**src/rtl/ascon_pack.sv**
```systemverilog
// Shared ASCON definitions: the 5-word permutation state and the round-constant table.
package ascon_pack;

    typedef logic [63:0] type_state [0:4];

    localparam int NUM_ROUNDS = 12;

    localparam logic [7:0] ROUND_CONST [0:NUM_ROUNDS-1] = '{
        8'hF0, 8'hE1, 8'hD2, 8'hC3, 8'hB4, 8'hA5,
        8'h96, 8'h87, 8'h78, 8'h69, 8'h5A, 8'h4B
    };

    // Out-of-range rounds yield zero so the state passes through untouched.
    function automatic logic [7:0] round_const(input logic [3:0] round);
        logic [7:0] c;
        case (round)
            4'd0:    c = ROUND_CONST[0];
            4'd1:    c = ROUND_CONST[1];
            4'd2:    c = ROUND_CONST[2];
            4'd3:    c = ROUND_CONST[3];
            4'd4:    c = ROUND_CONST[4];
            4'd5:    c = ROUND_CONST[5];
            4'd6:    c = ROUND_CONST[6];
            4'd7:    c = ROUND_CONST[7];
            4'd8:    c = ROUND_CONST[8];
            4'd9:    c = ROUND_CONST[9];
            4'd10:   c = ROUND_CONST[10];
            4'd11:   c = ROUND_CONST[11];
            default: c = 8'h00;
        endcase
        return c;
    endfunction

endpackage

```
**src/rtl/constant_add.sv**
```systemverilog
// ASCON constant-addition layer: XORs the round constant into word x2, one-cycle registered.
module constant_add
    import ascon_pack::*;
(
    input  logic       clock_i,
    input  logic       resetb_i,
    input  logic       en_i,
    input  logic [3:0] round_i,
    input  type_state  S_i,
    output type_state  S_o,
    output logic       valid_o
);

    type_state state_next;
    logic      valid_next;

    always_comb begin
        state_next = S_o;
        valid_next = 1'b0;
        if (en_i) begin
            state_next    = S_i;
            state_next[2] = S_i[2] ^ {56'd0, round_const(round_i)};
            valid_next    = 1'b1;
        end
    end

    always_ff @(posedge clock_i or negedge resetb_i) begin
        if (!resetb_i) begin
            S_o     <= '{default: '0};
            valid_o <= 1'b0;
        end else begin
            S_o     <= state_next;
            valid_o <= valid_next;
        end
    end

endmodule

```
**config.mk**
```make
export PLATFORM = asap7
export DESIGN_NAME = constant_add
export DESIGN_NICKNAME = d
export VERILOG_FILES = /design/src/rtl/ascon_pack.sv /design/src/rtl/constant_add.sv
export SDC_FILE = /design/constraint.sdc
export NUM_CORES = 1
export LEC_CHECK = 0
export BUFFER_PORTS_ARGS = -buffer_cell BUFx2_ASAP7_75t_R
export CAP_MARGIN = 20
export CORE_MARGIN = 1
export CORE_UTILIZATION = 30
export CORNER = BC
export CTS_CLUSTER_DIAMETER = 25
export CTS_CLUSTER_SIZE = 8
export DETAILED_ROUTE_END_ITERATION = 6
export GPL_TIMING_DRIVEN = 0
export PLACE_DENSITY = 0.51
export SLEW_MARGIN = 20
export SYNTH_ARGS = -nofsm -noshare
export SYNTH_HDL_FRONTEND = slang
export SYNTH_SLANG_ARGS = --single-unit
export TNS_END_PERCENT = 50
```
**constraint.sdc**
```tcl
# times in ps, capacitances in fF
create_clock -name clock_i -period 120 [get_ports clock_i]
set_input_delay 24 -clock clock_i [delete_from_list [all_inputs] [get_ports clock_i]]
set_output_delay 24 -clock clock_i [all_outputs]
set_load 1 [all_outputs]
```
==> results.cfg <==
[synthesis]
async_flop_share = 1.000
synth_top_area_cell = DFFASRHQNx1
ys.flop_type = DFFASRHQNx1
ys_seq_elements = 321
ys.warnings.count = 1
syn_area_sq_um = 200.9
netlist.area_leader.share = 0.6056
yosysMostFrequentCell = INVx1
synthCells = 1373
ys_seq_area_frac = 0.6056
synth_cell_types = 18
syn_area_per_cell_sq_um = 0.1463
yosys-top-cells-count = INVx1, DFFASRHQNx1, AO21x1
synthTopCellsByArea = DFFASRHQNx1, AO21x1, AND2x2

[die]
fp-row-count = 95
dieArea_sq_um = 777.2
initial_utilization = 0.3035
core_sq_um = 662.1
die_x_microns = 27.88
die_h_microns = 27.88
ioPinCount = 648

[route]
wirelength_m2_microns = 2416
first_pass_iters = 4
drc = 0
wl_m4_microns = 913
via_per_inst = 5.542
finalWirelength_microns = 7075
vias = 20370
wl_m3_microns = 3204
antenna_left = 0
wl_per_cell_microns = 1.925
drt_iter0_markers = 341

[run_status]
violations = setup timing
status = finished with violations

[place]
place_area_sq_um = 269.9
dp_hpwl_microns = 4966
gp_congestion = 0.5941
portBuffers = 645
dp_cells = 2579

[sta]
maxSlewViolCount = 0
worst_slack_ps = -45.31
setup_violations = 397
rsz0062_at_grt = yes
worst_pin_slew_ps = 252.4
hold_viol_final = 0
timing.fmax_mhz = 6049
period_needed_ps = 165.3
fin_skew_ps = 0
maxSlewHeadroom = 0.2111
post-route-period-util = 1.378

[setup_path]
cp_max_fo = 2
cp_data_required_time_ps = 96
crit_path_end_kind = primary output
endpoint = S_o[134]
worstRegToRegCells = 4
crit_chain = INVx1 > BUFx3
crit_path_start = S_o[134]
crit_slowest_cell = DFFASRHQNx1
reg2reg_from = S_o[130]
max_stage_delay_ps = 43
criticalPathCategory = register to primary output
worst-r2r-setup-slack_ps = 6
crit_path_start_kind = register
critPathArrivalTime_ps = 141
r2r-end = S_o[130]

[global_route]
grt_max_degree = 96
grt_pass1_wl_microns = 9897
grt_pass1_vias = 17810
grt_usage = 0.1022
overflow = 0

[finish]
utilization = 0.5544
instances_no_fill = 3676
multi_input_area_sq_um = 58.13
area_growth_pct = 82.69
fill_cells = 3520
antennaDiodeCount = 0
seq_area_sq_um = 121.7
layout.nets = 3762
drive_gt1_frac = 0.6227
stdcell_area_sq_um = 367.1

[clock_network]
insertion_delay_ps = 74
cts_tree = done
cts_root_buf = BUFx8
clk_pin_slew_ps = 8
cts_buffers = 46
htreeDepth = 2
cts_max_path_buffers = 3
clock-sinks = 321

[power_and_ir_drop]
p_per_area_nw_per_um2 = 32990
p_leak_nw = 191.3
vdd_drop_max_v = 0.01476

[job]
drv_cap = 0

[worst_hold_path]
hp-class = input pin to register
cells in the final DEF, fill, tap and decap left out, drive strengths merged:
master,n
TIEHI,321
AND2,311
AO21,315
BUF,1816
NOR2,2
AND3,2
OA21,5
OA31,2
INV,327
DFFASRHQN,321
NAND2,6
AND4,2
XNOR2,4
AOI211,4
final cells by class:
class | instances | share of cell area
Clock inverter | 1 | 0.0002780
Sequential cell | 321 | 0.3315
Clock buffer | 50 | 0.04103
Tie cell | 321 | 0.03825
Timing Repair Buffer | 1694 | 0.3543
Inverter | 326 | 0.03892
Buffer | 72 | 0.01851
Multi-Input combinational cell | 653 | 0.1584
Tap cell | 238 | 0.01891
registers in the layout, indices dropped and copies added, names as in the netlist:
name     cells
valid_o      1
S_o        320
metal layers:
layer | GRT usage | share of wire | vias to the layer above
M1 | - | - | 7862
M2 | 0.2096 | 0.34 | 10660
M3 | 0.1848 | 0.45 | 1385
M4 | 0.06019 | 0.13 | 458
M5 | 0.05584 | 0.076 | 2
M6 | 0 | 0 | 0
M7 | 0 | 0 | -
worst min path at each step:
stage,from,slack [ps],depth (start not counted),to
finish,round_i[0],4,5,S_o[128]
global route,en_i,0.3,5,valid_o
CTS,en_i,-38,2,valid_o
detailed placement,resetb_i,30,1,S_o[191]
global placement,en_i,30,1,valid_o
floorplan,resetb_i,7,0,S_o[0]
metrics by stage:
stage          TNS [ps]  hold slack, ps  setup slack, ps  total power [mW]
2_1_floorplan         0           7.097            10.65             4.874
3_3_place_gp    -110341           30.44           -352.1             5.845
3_5_place_dp     -11567           29.97           -39.27             5.809
4_1_cts          -14106          -38.23           -51.45             11.78
5_1_grt          -15944          0.3479           -52.99             12.48
6_report         -13908           4.341           -45.31             12.11
logic make-up after synthesis:
kind of cell / share of synthesized area
other: 0.0002177
and+or+nand+nor: 0.1408
DFF: 0.6056
buffers and inverters: 0.1049
xor gates and xnor gates: 0.003193
AOI/OAI and AO/OA: 0.1453
critical path: cells and delay by family (launching register included):
family | cells | cell delay [ps]
buffers and inverters | 2 | 25
DFF | 1 | 43
report_power, final:
group	total (mW)	leakage, nW	internal, mW	switching, mW
clock	5.34	15.2	3.54	1.80
combinational	3.05	139	1.82	1.24
sequential	3.72	37.2	3.60	0.116
what timing repair did:
action	4_1_cts	5_1_grt
gates cloned	0	0
endpoints found under the hold margin	451	149
endpoints found under the setup margin	321	396
resized for setup	321	4
setup buffers	40	25
hold buffers	536	445
Note: power is estimated with default switching activity, not from simulation.
